**config.mk**
```make
export PLATFORM = asap7
export DESIGN_NAME = instruction_loader
export DESIGN_NICKNAME = d
export VERILOG_FILES = /design/src/rtl/loader_pkg.sv /design/src/rtl/byte_assembler.sv /design/src/rtl/instruction_loader.sv
export SDC_FILE = /design/constraint.sdc
export NUM_CORES = 1
export LEC_CHECK = 0
export ABC_CLOCK_PERIOD_IN_PS = 300
export CELL_PAD_IN_SITES_DETAIL_PLACEMENT = 0
export CELL_PAD_IN_SITES_GLOBAL_PLACEMENT = 1
export CORE_MARGIN = 0.5
export CORE_UTILIZATION = 28
export CORNER = TC
export CTS_CLUSTER_SIZE = 12
export DETAILED_ROUTE_END_ITERATION = 16
export DONT_BUFFER_PORTS = 1
export HOLD_SLACK_MARGIN = 6.0
export PLACE_DENSITY = 0.49
export SETUP_SLACK_MARGIN = 30.0
export SKIP_LAST_GASP = 1
export SLEW_MARGIN = 10
export SYNTH_ARGS = -nofsm -noshare
export SYNTH_HDL_FRONTEND = slang
export SYNTH_SLANG_ARGS = --single-unit
export TNS_END_PERCENT = 5
```
**constraint.sdc**
```tcl
# times in ps, capacitances in fF
create_clock -name in_clk -period 300 [get_ports in_clk]
set_input_delay 90 -clock in_clk [delete_from_list [all_inputs] [get_ports in_clk]]
set_output_delay 90 -clock in_clk [all_outputs]
set_load 5 [all_outputs]
```
**src/rtl/loader_pkg.sv**
```systemverilog
// Shared definitions for the instruction loader: FSM encoding, HALT marker
// and default widths.
package loader_pkg;

  localparam int DEF_NB_DATA = 32;
  localparam int DEF_NB_ADDR = 5;

  localparam logic [31:0] HALT_WORD = 32'hFFFF_FFFF;

  typedef enum logic [2:0] {
    ST_IDLE  = 3'd0,
    ST_RECV  = 3'd1,
    ST_WRITE = 3'd2,
    ST_DONE  = 3'd3,
    ST_ERROR = 3'd4
  } state_t;

endpackage

```
**src/rtl/byte_assembler.sv**
```systemverilog
// Shifts received bytes MSB-first into a 32-bit word; flags the byte that
// completes the word so the caller can act on the same edge.
module byte_assembler (
  input  logic        i_clk,
  input  logic        i_rst,
  input  logic        i_clear,
  input  logic        i_accept,
  input  logic [7:0]  i_byte,
  output logic [31:0] o_word,
  output logic        o_word_complete
);

  logic [31:0] r_shift;
  logic [1:0]  r_cnt;

  always_ff @(posedge i_clk or posedge i_rst) begin
    if (i_rst) begin
      r_shift <= '0;
      r_cnt   <= '0;
    end else if (i_clear) begin
      r_shift <= '0;
      r_cnt   <= '0;
    end else if (i_accept) begin
      r_shift <= {r_shift[23:0], i_byte};
      r_cnt   <= r_cnt + 2'd1;
    end
  end

  assign o_word          = r_shift;
  assign o_word_complete = i_accept && (r_cnt == 2'd3);

endmodule

```
**src/rtl/instruction_loader.sv**
```systemverilog
// Loads big-endian instruction words from a byte stream into instruction
// memory, holding the CPU until HALT arrives or memory fills.
module instruction_loader
  import loader_pkg::*;
#(
  parameter int NB_data = DEF_NB_DATA,
  parameter int NB_addr = DEF_NB_ADDR
) (
  input  logic               in_clk,
  input  logic               in_reset,
  input  logic               in_start,
  input  logic [7:0]         in_rx_data,
  input  logic               in_rx_valid,
  output logic               out_rx_ready,
  output logic               out_wr_en,
  output logic [NB_addr-1:0] out_wr_addr,
  output logic [NB_data-1:0] out_wr_data,
  output logic               out_cpu_hold,
  output logic               out_done,
  output logic               out_error,
  output logic [NB_addr:0]   out_word_count,
  output logic [2:0]         out_dbg_state
);

  localparam logic [NB_addr:0] LAST_COUNT = (NB_addr+1)'((1 << NB_addr) - 1);

  state_t             r_state;
  logic [NB_addr-1:0] r_next_addr;
  logic [NB_addr-1:0] r_wr_addr;
  logic [NB_data-1:0] r_wr_data;
  logic [NB_addr:0]   r_count;

  logic        w_start;
  logic        w_accept;
  logic        w_word_complete;
  logic [31:0] w_word;

  assign w_start  = in_start && (r_state inside {ST_IDLE, ST_DONE, ST_ERROR});
  assign w_accept = in_rx_valid && (r_state == ST_RECV);

  byte_assembler u_asm (
    .i_clk           (in_clk),
    .i_rst           (in_reset),
    .i_clear         (w_start),
    .i_accept        (w_accept),
    .i_byte          (in_rx_data),
    .o_word          (w_word),
    .o_word_complete (w_word_complete)
  );

  always_ff @(posedge in_clk or posedge in_reset) begin
    if (in_reset) begin
      r_state     <= ST_IDLE;
      r_next_addr <= '0;
      r_wr_addr   <= '0;
      r_wr_data   <= '0;
      r_count     <= '0;
    end else begin
      case (r_state)
        ST_IDLE, ST_DONE, ST_ERROR: begin
          if (in_start) begin
            r_state     <= ST_RECV;
            r_count     <= '0;
            r_next_addr <= '0;
          end
        end
        ST_RECV: begin
          if (w_word_complete) begin
            r_state   <= ST_WRITE;
            r_wr_addr <= r_next_addr;
          end
        end
        ST_WRITE: begin
          // HALT is checked first so a HALT in the last slot ends as DONE.
          r_wr_data   <= w_word;
          r_count     <= r_count + 1'b1;
          r_next_addr <= r_next_addr + 1'b1;
          if (w_word == HALT_WORD)
            r_state <= ST_DONE;
          else if (r_count == LAST_COUNT)
            r_state <= ST_ERROR;
          else
            r_state <= ST_RECV;
        end
        default: r_state <= ST_IDLE;
      endcase
    end
  end

  // The shift register is only stable as the full word during WRITE; the
  // captured copy keeps the data bus steady afterwards.
  assign out_wr_data    = (r_state == ST_WRITE) ? w_word : r_wr_data;
  assign out_wr_addr    = r_wr_addr;
  assign out_wr_en      = (r_state == ST_WRITE);
  assign out_rx_ready   = (r_state == ST_RECV);
  assign out_cpu_hold   = (r_state == ST_RECV) || (r_state == ST_WRITE);
  assign out_done       = (r_state == ST_DONE);
  assign out_error      = (r_state == ST_ERROR);
  assign out_word_count = r_count;
  assign out_dbg_state  = r_state;

endmodule

```
Yosys cells after proc, flatten, opt, wreduce, memory -nomap -nowiden
Cells that the tools add are included.

operators by class
  add/subtract/negate cells = 3
  muxes and demuxes = 14
  reductions and logical operators = 12
  eq/ne operators = 9

operators with widths
  kind                                                    number
  2-to-1 mux 32 bit                                       3
  == test 32 bit (second input constant)                  1
  2-to-1 mux 3 bit                                        4
  one-hot mux 6 bit (2 select lines)                      1
  one-hot mux 5 bit (2 select lines)                      1
  one-hot mux 3 bit (3 select lines)                      1
  adder 6 x 1 -> 6 bit (second input constant)            1
  == test 3 x 2 -> 1 bit (second input constant)          2
  == test 6 x 5 -> 1 bit (second input constant)          1
  2-to-1 mux 6 bit                                        1
  AND reduction 2 bit                                     3
  adder 5 x 1 -> 5 bit (second input constant)            1
  2-to-1 mux 5 bit                                        1
  2-to-1 mux 2 bit                                        2
  nonzero test 2 bit                                      2
  == test 3 x 1 -> 1 bit (second input constant)          1
  == test 3 bit (second input constant)                   1
  logical AND 1 bit                                       3
  zero test 3 bit                                         1
  nonzero test 3 bit                                      1
  OR reduction 3 bit                                      1
  adder 2 x 1 -> 2 bit (second input constant)            1
  == test 2 bit (second input constant)                   1
  inequality test 2 x 1 -> 1 bit (second input constant)  1
  other kinds (2)                                         2

word-level totals
  logic and storage cells = 45
  register bits after elaboration = 85
  output and inout port bits = 51
  input bits = 12

Longest topological paths before layout
Gate-level depths: netlist (run 1).

  depth after elaboration = 5
  gate-level depth with buffers = 8
  mapped depth without buffers = 5

Modules after synthesis
A second synthesis (run 1) with hierarchy kept.

second synthesis, totals
  cells, all modules = 372
  area, all modules = 57.795 µm²

modules (own cells, without submodules)
  module              cells an instance  times used  sequential area each (µm²)  area each (µm²)
  instruction_loader  223                1           19.333                      34.365
  byte_assembler      149                1           12.889                      23.430

Least setup slack after synthesis (run 1)
OpenSTA, ideal clock, no wires.

  path type = register -> output
  start = register r_state[2] (netlist: out_dbg_state[2])
  end = output port out_wr_data[20]
  buffers on the path = 2
  arrival time = 257.4 ps
  slack = -47.4 ps
  data required time = 210.0 ps
  stages on the path, launching flop included = 8
  cells stage by stage = DFFASRHQNx1 INVx2 OR3x1 INVx2 BUFx3 BUFx3 AND2x2 AOI21x1

between the ends
  longest elaborated chain between the ends = 2

ends and longest elaborated chain
  item                    line                      source
  from (decl)             instruction_loader.sv:27  state_t r_state;
  from (signal assigned)  instruction_loader.sv:53  r_state <= ST_IDLE;
  from (signal assigned)  instruction_loader.sv:62  r_state <= ST_RECV;
  from (signal assigned)  instruction_loader.sv:69  r_state <= ST_WRITE;
  == test 3 x 2 -> 1 bit  instruction_loader.sv:92  assign out_wr_data = (r_state == ST_WRITE) ? w_word : r_wr_data;
  2-to-1 mux 32 bit       --
  to (decl)               instruction_loader.sv:17  output logic [NB_data-1:0] out_wr_data,

No other way between the ends.

Worst setup path after layout (run 1)
  start = register r_state[0] (netlist: out_dbg_state[0])
  end = output port out_wr_data[12]

The elaborated chain is that of the path after synthesis.

==> impl_results.md, run 1 <==
- Post-CTS Setup Bufs: 0
- Pwr/cell area: 22000 nW/um^2
- Min Hold Slack: 17.7 ps
- Post-layout min period: 377 ps
- IO Pins: 63
- RSZ-0062 raised after global routing: true
- Number of buffers created by CTS: 9
- Fmax: 2650 MHz
- Die area: 229 um^2
- Seq/Total Area, Yosys: 57.6%
- Rows: 52
- Antenna Nets Post-Route: 0
- Placed Area: 69.3 um^2
- IO Port Bufs: 0
- Worst setup startpoint: out_dbg_state[0]
- Chip height: 15.1 um
- Status: complete, but fails checks
- Worst R2R Path Depth: 8
- DRC Markers: 0
- Syn Area/Cell: 0.165 um^2
- Slew Limit Headroom: 66.6%
- Drt via density: 6.32
- Final period util: 126%
- Clk sinks: 85
- Clock root cell: BUFx4
- Routed M3 length: 578 um
- CP startpoint kind: flop
- Final setup viols: 37
- WL per Instance: 2.17 um
- Hold Buf Count CTS: 0
- WP data required: 210 ps
- Area delta synth->final: 28.4%
- Synth cell types: 23
- M4 WL: 105 um
- Number of global-route vias before repair: 3484
- Final Hold Violating Endpoints: 0
- Cells after Synth: 339
- Crit end category: primary output
- Ant diodes: 0
- Seq cells post-synth: 85
- Fin area: 71.9 um^2
- GRT Overall Usage: 7.10%
- Worst setup margin: -77.3 ps
- Worst-case clock buffer depth: 2
- Max_cap viols: 0
- Slew Viols, Final: 0
- Worst Skew: 4.76 ps
- GRT overflow: 0
- Mapped Area: 56.0 um^2
- Worst skew pair latency: 66 ps
- CP Max Fanout: 11
- First DRT Iteration DRCs: 43
- Final WL: 1280 um
- VDD IR-drop max: 0.00387 V
- Starting density of the core: 28.3%
- Final nets: 492
- H-tree depth: 3
- CTS tree: done
- Warnings from Yosys: 1
- Chip width: 15.1 um
- Post-DP HPWL: 882 um
- Worst path arrival time: 287 ps
- Hold WC Path Type: input pin to async pin
- Crit Reg-Reg Startpoint: out_dbg_state[0]
- Largest net degree at the start of global routing: 56
- Violated checks: setup timing
- Most frequent cells in the layout: 85 x DFFASRHQNx1, 85 x TIEHIx1, 36 x BUFx6f, 34 x AOI21x1, 33 x OR3x1
- Total power: 0.00158 W
- M2 WL: 546 um
- Routed via count: 3725
- Fraction of layout cells with a size suffix above 1: 28.2%
- Leak pwr: 54.7 nW
- Gp weighted congestion: 0.543
- Setup TNS: -2545 ps
- Core area: 198 um^2
- Reg clk slew, reported paths: 28 ps
- Drt first pass iters: 3
- Global-route wire length before repair: 1980 um
- CP Class: flop to primary output
- Worst slew pin tran: 107 ps
report_power, final:
part | internal (W) | switching, W
Sequential | 0.000485 | 0.0000988
Clock | 0.000115 | 0.000114
Combinational | 0.000345 | 0.000423
cell type report:
cell class	instances	area, um^2
Fill cell	980	126
Sequential cell	85	32.2
Multi-Input combinational cell	205	21.1
Timing Repair Buffer	68	8.54
Tie cell	85	3.72
Tap cell	104	3.03
Clock buffer	14	1.82
Inverter	26	1.28
Clock inverter	2	0.146
flip-flops by register name, indices dropped and copies added (netlist names):
signal          flops
u_asm.r_cnt         2
out_dbg_state       3
u_asm.o_word       32
r_next_addr         5
out_wr_addr         5
r_wr_data          32
out_word_count      6
logic make-up after synthesis:
kind of cell	synth area share [%]
other cells	0.0782
compound gates	17.7
buf+inv	5.71
flops	57.6
simple gates	18.9
final timing paths:
check | end | slack [ps]
min in group in_clk | u_asm.o_word[3] | 27
max in group asynchronous | r_wr_data[14] | 184
min | r_wr_data[25] | 18
max | out_wr_data[12] | -77
min reg2reg | r_next_addr[4] | 55
max reg2reg | r_next_addr[3] | 15
per-layer routing:
layer  vias up  share of wire [%]  track usage [%]
M5           0                3.6             2.21
M7           -                  0                0
M2        2162                 43             16.9
M4          39                8.2             3.30
M1        1352                  -                -
M3         172                 45             12.8
M6           0                  0                0
timing repair:
item / in CTS / in global routing
pin swaps: 0 / 0
endpoints found under the setup margin: 69 / 82
resized for setup: 9 / 2
gates cloned: 2 / 0
cells in the mapped netlist:
cell type	n	share of area, %
OA21x2	5	0.91
INVx1	21	1.6
AND3x1	14	2.2
INVx2	4	0.42
AND2x4	2	0.52
OR5x1	5	1.0
OAI21x1	28	5.8
INVx3	1	0.13
AO21x1	10	1.6
NOR2x1	12	1.9
TIEHIx1	1	0.078
BUFx2	9	1.2
AO22x1	1	0.23
NAND2x1	5	0.78
BUFx6f	3	0.78
OR3x1	34	5.3
AND2x2	36	5.6
AOI21x1	34	7.1
BUFx3	10	1.6
DFFASRHQNx1	85	58
OR4x1	6	1.1
OR2x2	3	0.47
AO32x1	10	2.1
through the flow:
step                utilization (%)  std cells  setup slack (ps)
floorplan                         -        423             -29.2
global placement               35.0        571             -8.59
detailed placement             35.0        571             -9.39
CTS                            36.3        589             -79.9
global route                   36.3        589             -92.3
finish                         36.3        589             -77.3
critical path, stage by stage, from the launching register on:
cell	delay [ps]
DFFASRHQNx1	66
INVx2	11
OR3x2	44
INVx4	19
BUFx12f	23
AND2x2	22
AOI21x1	10
BUFx6f	26
Note: power is estimated with default switching activity, not from simulation.
==> run 2: changes to the inputs <==
Settings changed: CORE_UTILIZATION 28 to 30, PLACE_DENSITY 0.49 to 0.52.
==> run 2 against run 1 <==
  * The run still ends with setup timing unresolved
  * Routed wire length shrank 4.6%
  * First-iteration DRC count increased to 2.7 times the previous value
  * Sequential share of layout area is 3.6 points higher
  * Sequential cell count is the same
  * Largest power group is now sequential cells
  * Highest routed layer unchanged
==> impl_results.md, run 2 (synthesis results as in run 1) <==
- Status: complete, but fails checks
- Violated checks: setup timing
- Final Hold Violating Endpoints: 0
- GRT overflow: 0
- Number of buffers created by CTS: 9
- GRT Overall Usage: 7.25%
- Max_cap viols: 0
- Int Pwr: 0.000769 W
- Drt via density: 6.65
- Switching Share: 43.8%
- RSZ-0062 raised after global routing: true
- IO Port Bufs: 0
- Worst path arrival time: 281 ps
- Number of global-route vias before repair: 3379
- First DRT Iteration DRCs: 115
- Final nets: 455
- CP Class: flop to primary output
- Drt first pass iters: 4
- Post-DP HPWL: 810 um
- Placed Area: 64.1 um^2
- Most frequent cells in the layout: 85 x DFFASRHQNx1, 85 x TIEHIx1, 34 x AOI21x1, 33 x OR3x1, 28 x OAI21x1
- Chip height: 14.7 um
- Crit-path leading delay family: flip-flops
- CP startpoint kind: flop
- Final period util: 124%
- Routed via count: 3642
- Crit end category: primary output
- Flop pwr share: 42.5%
- Clock power frac: 15.2%
- CTS tree: done
- Area delta synth->final: 18.8%
- DRC Markers: 0
- Worst path slowest cell: DFFASRHQNx1
- IO Pins: 63
- Worst R2R Path Depth: 7
- Hold WC Path Type: input pin to async pin
- Chip width: 14.7 um
- Largest incremental delay on the critical path: 66 ps
- Switching power: 0.000599 W
- Reg clk slew, reported paths: 25 ps
- WP data required: 210 ps
- Buf+Inv Stages, Crit Path: 2
- Crit path cell chain: INVx2 -> OR3x2 -> BUFx16f -> AOI21x1
- Hold Buf Count CTS: 0
- Core area: 184 um^2
- Global-route wire length before repair: 1900 um
- Crit Reg-Reg Startpoint: out_dbg_state[0]
- Rows: 50
- Worst slew pin tran: 114 ps
- R2R Path End: u_asm.o_word[2]
- VDD IR-drop max: 0.00400 V
- Slew Limit Headroom: 64.3%
- Final setup viols: 37
- Worst-case clock buffer depth: 2
- Clk sinks: 85
- Leak pwr: 46.3 nW
- Reg2Reg Setup Slack: 24 ps
- Largest net degree at the start of global routing: 44
- Total power: 0.00137 W
- Worst setup margin: -71.0 ps
- Worst Skew: 4.71 ps
- Ant diodes: 0
- Fmax: 2700 MHz
- Logic pwr share: 42.3%
- Antenna Nets Post-Route: 0
- Post-layout min period: 371 ps
- Starting density of the core: 30.5%
- Slew Viols, Final: 0
- Min Hold Slack: 21.7 ps
- WL per Instance: 2.22 um
- Gp weighted congestion: 0.508
- H-tree depth: 3
- Fraction of layout cells with a size suffix above 1: 22.3%
- Die area: 215 um^2
- Fin area: 66.5 um^2
- Pwr/cell area: 20600 nW/um^2
- # fillers: 864
- Pre-CTS WS: -1.18 ps
- CP Max Fanout: 43
- Clock root cell: BUFx4
- Worst skew pair latency: 66 ps
- Final WL: 1220 um
-- run 2: changes by cell type in the layout (fill, tap and decap cells not counted), sizes merged --
| cell | change |
|---|---|
| BUF | -37 |
-- run 2: worst register-to-register path: stages (launching register included) --
cell,delay [ps]
DFFASRHQNx1,68
INVx2,13
BUFx3,28
AND3x1,37
AND2x2,46
BUFx6f,35
NOR2x1,13
AO32x1,32
-- run 2: worst max-delay path by stage --
stage	start	end	slack [ps]	depth (start not counted)
final	out_dbg_state[2]	out_wr_data[12]	-71	4
after global routing	out_dbg_state[2]	out_wr_data[2]	-82	6
after CTS	out_dbg_state[0]	out_wr_data[13]	-71	4
after detailed placement	out_dbg_state[0]	out_wr_data[9]	-1	6
after global placement	out_dbg_state[0]	out_wr_data[8]	0.5	6
after floorplan	out_dbg_state[2]	out_wr_data[20]	-29	7
-- run 2: power by group through the flow --
stage                     combinational [W]  sequential [W]  clock, W
after global routing               0.000607        0.000593  0.000224
after detailed placement           0.000576        0.000594         0
after CTS                          0.000584        0.000584  0.000214
final                              0.000579        0.000582  0.000208
after floorplan                    0.000496        0.000588         0
after global placement             0.000575        0.000595         0
-- run 2: per-stage QoR --
stage / cells / TNS [ps] / util [%]
detailed placement: 529 / -5.28 / 34.9
CTS: 547 / -2344 / 36.0
global placement: 529 / 0 / 34.9
global route: 548 / -2769 / 36.2
floorplan: 423 / -2008 / -
finish: 548 / -2320 / 36.2
-- run 2: area by class of cell --
type	instances	area (um^2)	area share [%]
clock buffer	14	1.52	2.28
clock inverter	2	0.190	0.285
tap	100	2.92	4.39
multi-input combinational	205	21.2	31.8
tie	85	3.72	5.59
sequential	85	32.2	48.5
inverter	26	1.28	1.93
timing repair buffer	31	3.47	5.22
-- run 2: repair_timing --
action / 4_1_cts / 5_1_grt
endpoints found under the setup margin: 77 / 87
resized for setup: 4 / 5
pin swaps: 0 / 3
setup buffers: 1 / 0
cloned: 1 / 1
-- run 2: per-layer routing --
metal  up-vias  wire, um  GRT usage, %
M7           -         0             0
M6           0         0             0
M5           0        35          1.90
M4          44       107          3.69
M3         172       573          13.3
M2        2148       501          17.0
M1        1278         -             -
==> run 3: changes to the inputs <==
Settings changed: ABC_CLOCK_PERIOD_IN_PS 300 to 450, CORE_UTILIZATION 30 to 55, PLACE_DENSITY 0.52 to 0.83.
Clock period 300 ps to 450 ps, I/O delays scaled along.
==> run 3 against run 2 <==
  * The run still ends with setup timing unresolved
  * Total power down 36%
  * Hold slack better by 32 ps
  * Sequential share of layout area up 1.8 points
  * Largest cell class unchanged
  * Non-clock buffer count down 15
  * Clock-buffer cell count unchanged
  * Sequential cell count unchanged
  * Routed wire length down 14%
  * Combinational power down 40%
  * Worst setup slack better by 69 ps
  * Cell area down 3.6%
==> impl_results.md, run 3 (synthesis results as in run 1) <==
- Fmax: 2210 MHz
- Worst slew pin tran: 171 ps
- WP depth: 5
- Pre-CTS WS: 42.8 ps
- CP Class: flop to primary output
- Total power: 0.000872 W
- Drt via density: 6.99
- VDD IR-drop max: 0.00470 V
- Area occupied by registers: 32.2 um^2
- Worst path slowest cell: DFFASRHQNx1
- Rows: 37
- Largest incremental delay on the critical path: 78 ps
- IO Port Bufs: 0
- Violated checks: setup timing
- WP data required: 315 ps
- Hold WC Path Type: flop to flop
- Buf+Inv Stages, Crit Path: 3
- Most frequent cells in the layout: 85 x DFFASRHQNx1, 85 x TIEHIx1, 36 x AND2x2, 34 x AOI21x1, 33 x OR3x1
- Core area: 100 um^2
- Final Hold Violating Endpoints: 0
- Switching power: 0.000392 W
- Layout Cells excl Fill: 509
- Largest net degree at the start of global routing: 86
- Crit Reg-Reg Startpoint: out_dbg_state[0]
- Worst skew pair latency: 67 ps
- Worst Skew: 7.56 ps
- Worst R2R Path Depth: 5
- M3 Use GR: 19.4%
- Gp weighted congestion: 0.551
- IO Pins: 63
- CP Max Fanout: 11
- Hold path depth: 1
- Pwr/cell area: 13600 nW/um^2
- Slew Viols, Final: 0
- Final nets: 442
- Routed via count: 3559
- Chip width: 11.1 um
- GRT overflow: 0
- Worst setup margin: -1.54 ps
- Hold_sp: u_asm.o_word[9]
- Leak pwr: 44.5 nW
- Routed M3 length: 500 um
- GRT Overall Usage: 10.5%
- Ant diodes: 0
- Grt M4 use: 3.32%
- Switching Share: 44.9%
- Fraction of layout cells with a size suffix above 1: 20.0%
- Final period util: 100%
- WL per Instance: 2.06 um
- Final core occ: 63.9%
- RSZ-0062 raised after global routing: true
- Antenna Nets Post-Route: 0
- H-tree depth: 3
- Crit-path leading delay family: flip-flops
- Crit path cell chain: INVx3 -> OR3x2 -> BUFx6f -> BUFx16f -> AOI21x1
- Flop pwr share: 46.0%
- Placed cells: 480
- Die area: 123 um^2
- Fin area: 64.1 um^2
- Reg clk slew, reported paths: 38 ps
- Final WL: 1050 um
- Hold Buf Count CTS: 0
- Logic pwr share: 39.7%
- Crit end category: primary output
- Worst-case clock buffer depth: 2
- Post-DP HPWL: 655 um
- Worst setup startpoint: out_dbg_state[0]
- # fillers: 512
- Post-layout min period: 452 ps
- Chip height: 11.1 um
- Global-route wire length before repair: 1620 um
- Drt first pass iters: 4
- Area delta synth->final: 14.6%
- Slew Limit Headroom: 46.7%
- Starting density of the core: 55.8%
- GR peak layer: M2
- Placed Area: 60.3 um^2
- CTS tree: done
- Number of buffers created by CTS: 9
- DRC Markers: 0
- M2 WL: 386 um
- First DRT Iteration DRCs: 91
- Status: complete, but fails checks
- Grt M2 use: 26.3%
- Max_cap viols: 0
- M4 WL: 127 um
- Worst path arrival time: 317 ps
- Clk sinks: 85
- Multi-input logic area: 20.6 um^2
- Number of global-route vias before repair: 3175
- Int Pwr: 0.000480 W
- Final setup viols: 20
- CP startpoint kind: flop
- Clock root cell: BUFx2
- Clock power frac: 14.4%
==> run 3: worst register-to-register path, delay by kind of cell (launching register included) <==
kind,cells,stage delay (ps)
buffers and inverters,1,29
and+or+nand+nor,4,255
DFF,1,80
==> run 3: final cells by class <==
class | count | share of cell area, %
timing repair inverter | 2 | 0.318
multi-input combinational | 205 | 32.1
tap | 74 | 3.37
clock buffer | 14 | 2.12
tie | 85 | 5.80
clock inverter | 2 | 0.273
inverter | 26 | 2.02
sequential | 85 | 50.3
timing repair buffer | 16 | 3.71
==> run 3: power groups by stage <==
stage | sequential, W | combinational [W] | clock, W
after global placement | 0.000408 | 0.000329 | 0
after global routing | 0.000407 | 0.000360 | 0.000134
final | 0.000401 | 0.000346 | 0.000125
after floorplan | 0.000393 | 0.000324 | 0
after detailed placement | 0.000409 | 0.000332 | 0
after CTS | 0.000401 | 0.000334 | 0.000126
==> run 3: routing by layer <==
layer,vias up,share of wire [%]
M7,-,0
M6,0,0
M5,0,3.1
M4,41,12
M3,269,48
M2,1997,37
M1,1252,-
==> run 3: per-stage QoR <==
stage	TNS, ps	hold slack, ps
2_1_floorplan	0	54.7
5_1_grt	-350	55.5
6_report	-14.5	53.8
3_5_place_dp	0	56.8
4_1_cts	0	53.8
3_3_place_gp	0	56.4
==> run 3: repair_timing <==
item,in CTS,in global routing
setup buffers,1,7
pin swaps,3,6
endpoints found under the setup margin,34,34
resized for setup,12,15
cloned,1,4
==> run 3: worst paths after layout <==
kind	endpoint	slack, ps
setup / recovery	out_wr_data[18]	-2
hold reg to reg	u_asm.o_word[17]	54
hold / removal	u_asm.o_word[17]	54
min in group asynchronous	r_wr_data[26]	72
max in group asynchronous	out_dbg_state[2]	316
setup reg to reg	out_dbg_state[1]	75
